==> src/rtl/mem_arb_pkg.sv <==
// Shared types and defaults for the memory-port arbiter and its latency counter.
package mem_arb_pkg;

    typedef enum logic [1:0] {
        OWN_NONE = 2'd0,
        OWN_IF   = 2'd1,
        OWN_LAM  = 2'd2
    } owner_t;

    typedef enum logic [1:0] {
        IDLE = 2'd0,
        BUSY = 2'd1,
        DONE = 2'd2
    } state_t;

    localparam int MEM_LAT_DEFAULT = 4;

endpackage

==> src/rtl/mem_lat_counter.sv <==
// Fixed-latency access counter: loads 1 on grant, counts while busy, flags MEM_LAT.
module mem_lat_counter
    import mem_arb_pkg::*;
#(
    parameter int MEM_LAT = MEM_LAT_DEFAULT
) (
    input  logic clk,
    input  logic reset_in,
    input  logic i_load,
    input  logic i_en,
    input  logic i_clr,
    output logic o_done
);

    localparam int CW = $clog2(MEM_LAT + 1);

    logic [CW-1:0] r_cnt;

    // Holds at MEM_LAT once reached, so it can never wrap before the clear.
    always_ff @(posedge clk) begin
        if (reset_in || i_clr) begin
            r_cnt <= '0;
        end else if (i_load) begin
            r_cnt <= CW'(1);
        end else if (i_en && !o_done) begin
            r_cnt <= r_cnt + 1'b1;
        end
    end

    assign o_done = (r_cnt == CW'(MEM_LAT));

endmodule

==> src/rtl/mem_port_arbiter.sv <==
// Arbitrates the single memory port between fetch (IF) and load/store (LAM) with fixed latency.
// Define ARB_RR_EN for round-robin on simultaneous requests; default is LAM-first priority.
module mem_port_arbiter
    import mem_arb_pkg::*;
#(
    parameter int MEM_LAT = MEM_LAT_DEFAULT,
    parameter int AW      = 32,
    parameter int DW      = 32
) (
    input  logic          clk,
    input  logic          reset_in,
    input  logic          req_if,
    input  logic [AW-1:0] addr_if,
    input  logic          req_lam,
    input  logic          rw_lam,
    input  logic [AW-1:0] addr_lam,
    input  logic [DW-1:0] wdata_lam,
    output logic          gnt_if,
    output logic          gnt_lam,
    output logic          ready_if,
    output logic          ready_lam,
    output logic [DW-1:0] rdata,
    output logic          mem_en,
    output logic          mem_we,
    output logic [AW-1:0] mem_addr,
    output logic [DW-1:0] mem_wdata,
    input  logic [DW-1:0] mem_rdata
);

    state_t        r_state;
    state_t        w_state_nxt;
    owner_t        r_owner;
    owner_t        w_pick;
    logic          w_load;
    logic          w_finish;
    logic          w_clr;
    logic          w_cnt_done;
    logic          r_gnt_if;
    logic          r_gnt_lam;
    logic          r_ready_if;
    logic          r_ready_lam;
    logic [DW-1:0] r_rdata;
    logic          r_mem_en;
    logic          r_mem_we;
    logic [AW-1:0] r_mem_addr;
    logic [DW-1:0] r_mem_wdata;

`ifdef ARB_RR_EN
    owner_t r_last_owner;

    always_ff @(posedge clk) begin
        if (reset_in) begin
            r_last_owner <= OWN_IF;
        end else if (w_load) begin
            r_last_owner <= w_pick;
        end
    end
`endif

    mem_lat_counter #(
        .MEM_LAT (MEM_LAT)
    ) u_lat (
        .clk      (clk),
        .reset_in (reset_in),
        .i_load   (w_load),
        .i_en     (r_state == BUSY),
        .i_clr    (w_clr),
        .o_done   (w_cnt_done)
    );

    always_comb begin
        w_state_nxt = r_state;
        w_pick      = OWN_NONE;
        w_load      = 1'b0;
        w_finish    = 1'b0;
        w_clr       = 1'b0;
        case (r_state)
            IDLE: begin
                if (req_if || req_lam) begin
`ifdef ARB_RR_EN
                    if (req_if && req_lam) begin
                        w_pick = (r_last_owner == OWN_LAM) ? OWN_IF : OWN_LAM;
                    end else begin
                        w_pick = req_lam ? OWN_LAM : OWN_IF;
                    end
`else
                    w_pick = req_lam ? OWN_LAM : OWN_IF;
`endif
                    w_load      = 1'b1;
                    w_state_nxt = BUSY;
                end
            end
            BUSY: begin
                if (w_cnt_done) begin
                    w_finish    = 1'b1;
                    w_state_nxt = DONE;
                end
            end
            DONE: begin
                w_clr       = 1'b1;
                w_state_nxt = IDLE;
            end
            default: begin
                w_clr       = 1'b1;
                w_state_nxt = IDLE;
            end
        endcase
    end

    always_ff @(posedge clk) begin
        if (reset_in) begin
            r_state <= IDLE;
        end else begin
            r_state <= w_state_nxt;
        end
    end

    // Ready and rdata live only for the DONE cycle; address/data are frozen for all of BUSY.
    always_ff @(posedge clk) begin
        if (reset_in) begin
            r_owner     <= OWN_NONE;
            r_gnt_if    <= 1'b0;
            r_gnt_lam   <= 1'b0;
            r_ready_if  <= 1'b0;
            r_ready_lam <= 1'b0;
            r_rdata     <= '0;
            r_mem_en    <= 1'b0;
            r_mem_we    <= 1'b0;
            r_mem_addr  <= '0;
            r_mem_wdata <= '0;
        end else begin
            r_ready_if  <= 1'b0;
            r_ready_lam <= 1'b0;
            r_rdata     <= '0;
            if (w_load) begin
                r_owner     <= w_pick;
                r_gnt_if    <= (w_pick == OWN_IF);
                r_gnt_lam   <= (w_pick == OWN_LAM);
                r_mem_en    <= 1'b1;
                r_mem_we    <= (w_pick == OWN_LAM) && rw_lam;
                r_mem_addr  <= (w_pick == OWN_LAM) ? addr_lam : addr_if;
                r_mem_wdata <= ((w_pick == OWN_LAM) && rw_lam) ? wdata_lam : '0;
            end else if (w_finish) begin
                r_gnt_if    <= 1'b0;
                r_gnt_lam   <= 1'b0;
                r_mem_en    <= 1'b0;
                r_mem_we    <= 1'b0;
                r_mem_addr  <= '0;
                r_mem_wdata <= '0;
                r_rdata     <= mem_rdata;
                r_ready_if  <= (r_owner == OWN_IF);
                r_ready_lam <= (r_owner == OWN_LAM);
            end else if (w_clr) begin
                r_owner <= OWN_NONE;
            end
        end
    end

    assign gnt_if    = r_gnt_if;
    assign gnt_lam   = r_gnt_lam;
    assign ready_if  = r_ready_if;
    assign ready_lam = r_ready_lam;
    assign rdata     = r_rdata;
    assign mem_en    = r_mem_en;
    assign mem_we    = r_mem_we;
    assign mem_addr  = r_mem_addr;
    assign mem_wdata = r_mem_wdata;

endmodule

==> config.mk <==
export PLATFORM = ihp-sg13g2
export DESIGN_NAME = mem_port_arbiter
export DESIGN_NICKNAME = d
export VERILOG_FILES = /design/src/rtl/mem_arb_pkg.sv /design/src/rtl/mem_lat_counter.sv /design/src/rtl/mem_port_arbiter.sv
export SDC_FILE = /design/constraint.sdc
export NUM_CORES = 1
export LEC_CHECK = 0
export ABC_CLOCK_PERIOD_IN_PS = 2900
export CAP_MARGIN = 30
export CORE_ASPECT_RATIO = 0.6
export CORE_MARGIN = 20
export CORE_UTILIZATION = 34
export CTS_CLUSTER_DIAMETER = 30
export DETAILED_ROUTE_END_ITERATION = 6
export DONT_BUFFER_PORTS = 1
export HOLD_SLACK_MARGIN = 0.05
export MAX_ROUTING_LAYER = Metal4
export RECOVER_POWER = 50
export SLEW_MARGIN = 10
export SYNTH_ARGS = -nofsm -noshare
export SYNTH_HDL_FRONTEND = slang
export SYNTH_SLANG_ARGS = --single-unit
==> constraint.sdc <==
create_clock -name clk -period 2.9 [get_ports clk]
set_input_delay 0.58 -clock clk [delete_from_list [all_inputs] [get_ports clk]]
set_output_delay 0.58 -clock clk [all_outputs]
set_load 0.05 [all_outputs]
==> metrics.md <==
| Metric | Value |
|---|---|
| Via/cell ratio | `5.913` |
| Run status | `complete, but fails checks` |
| Maximum clock frequency | `0.5864 GHz` |
| Synthesized area | `10,190 µm²` |
| Post-CTS resize count | `0` |
| Final TNS setup | `0 ps` |
| Simple-gate share of the synthesized area | `21.26%` |
| Seq/Total Area, Yosys | `52.41%` |
| Worst vdd ir | `0.002520 V` |
| Vias in the first global route | `4,450` |
| Yosys top cell area share | `52.41%` |
| Synthesized flop and latch total | `109` |
| CP peak stage delay | `560 ps` |
| DP Area | `10,400 µm²` |
| Distinct cells, synth | `27` |
| Most common cell in the netlist | `o21ai_1` |
| Global-route wire length before repair | `34,980 µm` |
| Worst Path Buf+Inv | `2` |
| Failing checks | `max-fanout violations` |
| Mapped Cells | `580` |
| Num ports | `235` |
| Area Overhead vs Synth | `9.404%` |
| Ys Warns | `1` |
| Starting DRT DRC Count | `158` |
| WL final | `23,890 µm` |
| Tightest Hold Check Type | `register to register` |
| Post-synthesis xor/xnor area fraction | `0%` |
| Drt pass-1 iters | `5` |
| Pwr dens | `329.6 nW/µm²` |
| Slew Viols, Final | `0` |
| Largest family of logic cells by synthesized area | `simple AND/OR/NAND/NOR gates` |
| HPWL after DPL | `18,680 µm` |
| CTS sink cnt | `109` |
| Crit-path slowest cell | `nor4_1` |
| Tmin final | `1705 ps` |
| ANT cells | `0` |
| Top_reg_cell synth | `dfrbpq_1` |
| CP top delay family | `simple AND/OR/NAND/NOR gates` |
| Max Cap Viol | `0` |
| # fillers | `1,807` |
| Place WS | `1130 ps` |
| Die Ht | `174.1 µm` |
| Chip width | `263.5 µm` |
| Number of remaining DRC errors | `0` |
| Worst-Skew Late Latency | `290 ps` |
| GRT Util Overall | `9.486%` |
| CP required | `3080 ps` |
| Worst Setup Path Type | `register to register` |
| Clock Skew | `4.392 ps` |
| Grt ovf | `0` |
| Mapped Avg Cell Area | `17.57 µm²` |
| Relative slew slack | `74.58%` |
| Hold Buf Count CTS | `0` |
| Initial antenna violation count | `0` |
| Compound-Gate Fraction of Synth Area | `17.04%` |
| Die area | `45,870 µm²` |
| Critical Path Most Common Cell | `buf_1` |
| Share of cells above drive strength 1 | `3.030%` |
| Clk root buf | `buf_8` |
| Cells along the critical path | `nand2b_1 > nor4_1 > buf_1 > buf_1 > and2_1` |
| Worst-path clk slew | `30 ps` |
| Final Cell Area | `11,150 µm²` |
| Commonest cells in the netlist | `o21ai_1 (136), dfrbpq_1 (109), nor2b_1 (71), nand2_1 (37), and2_1 (35)` |
| Multiplexer area fraction after synthesis | `0%` |
| Synth area leaders | `dfrbpq_1 (52%), o21ai_1 (12%), nor2b_1 (6.3%)` |
| CP max FO | `8` |
| CTS H-tree depth | `4` |
| Setup crit end kind | `register` |
| Final Hold Fails | `0` |
| Routed wire per std cell | `34.47 µm` |
| Total CTS buffers | `17` |
| Largest area contributor in the netlist | `dfrbpq_1` |
| Taps Inserted | `0` |
| CTS max path bufs | `2` |
| Slew @ Worst Pin | `637.5 ps` |
| Worst setup SP type | `register` |
| Leakage Power | `1143 nW` |
| Final setup viols | `0` |
| Rows | `34` |
| Max-fanout violation count | `1` |
| CTS tree | `done` |
| Antenna Nets Post-Route | `0` |
| Port bufs | `0` |
| Final period util | `58.80%` |
| Largest net degree at the start of global routing | `76` |
| Nets | `825` |
| # Post-CTS Setup Buffers | `0` |
| Worst Path Arrival | `1880 ps` |
| Placer Congestion | `0.6972` |
| Initial Utilization | `35.52%` |
| RSZ-0062 raised after global routing | `no` |
| Core ar. | `28,690 µm²` |
| Setup ws final | `1195 ps` |
| Total number of vias | `4,098` |
==> worst register-to-register path, delay by kind of cell (launching register included) <==
family	cells	stage delay [ps]
buffers and inverters	2	450
DFF	1	250
and+or+nand+nor	3	890
==> layout by cell type (no fill, tap or decap), drive strengths merged <==
| cell | n |
|---|---|
| or3 | 2 |
| nor2 | 3 |
| buf | 66 |
| and2 | 35 |
| a221oi | 3 |
| nand3b | 34 |
| nor3 | 3 |
| nand3 | 32 |
| a21o | 34 |
| nor2b | 71 |
| nor4 | 2 |
| o21ai | 136 |
| dfrbpq | 109 |
| tiehi | 109 |
| inv | 4 |
| a21oi | 3 |
| nand2 | 37 |
| or2 | 3 |
| nand2b | 7 |
==> logic make-up after synthesis <==
| logic type | Yosys count |
|---|---|
| AOI/OAI and AO/OA | 176 |
| buffers and inverters | 65 |
| other | 1 |
| DFF | 109 |
| and+or+nand+nor | 229 |
==> area by class of cell <==
class / count / area, µm² / share of cell area [%]
inverters: 1 / 5.443 / 0.04884
repair buffers: 49 / 361.1 / 3.239
multi-input cells: 405 / 3883 / 34.84
clock inverters: 3 / 16.33 / 0.1465
flip-flops and latches: 109 / 5340 / 47.91
clock buffers: 17 / 749.3 / 6.723
tie cells: 109 / 791.1 / 7.097
==> metrics by stage <==
step                      hold WS [ps]  util, %  total power, mW  std cells
after floorplan                  285.1        -            2.394        688
after global placement           304.1    36.26            2.414        673
after detailed placement         309.2    36.26            2.417        673
after CTS                        318.4    38.92            3.721        693
after global routing             332.8    38.86            3.794        693
final                            313.8    38.86            3.674        693
==> where the power goes <==
| group | switching, mW | internal (mW) |
|---|---|---|
| Clock | 0.449 | 0.829 |
| Combinational | 0.0970 | 0.0691 |
| Sequential | 0.121 | 2.11 |
| Total | 0.667 | 3.01 |
==> sequential cells by signal (all words and copies together) (netlist names), 2 cells and up <==
name,count
mem_addr,32
rdata,32
mem_wdata,32
r_state,2
r_owner,2
u_lat.r_cnt,3
==> routing by layer <==
layer   track usage, %  vias up  wire [µm]
Metal1               -     2165          -
Metal2           16.69     1894      12690
Metal3           11.28       39      10990
Metal4               0        0        208
Metal5               -        -          0
==> path summary, 6_finish.rpt <==
check	from	to	slack [ps]	cells after the start
worst min-delay path	r_owner[0]	r_owner[0]	310	2
worst min register to register	r_owner[0]	r_owner[0]	310	2
worst max register to register	r_state[1]	rdata[14]	1190	5
worst max-delay path	r_state[1]	rdata[14]	1190	5
Note: power is estimated with default switching activity, not from simulation.
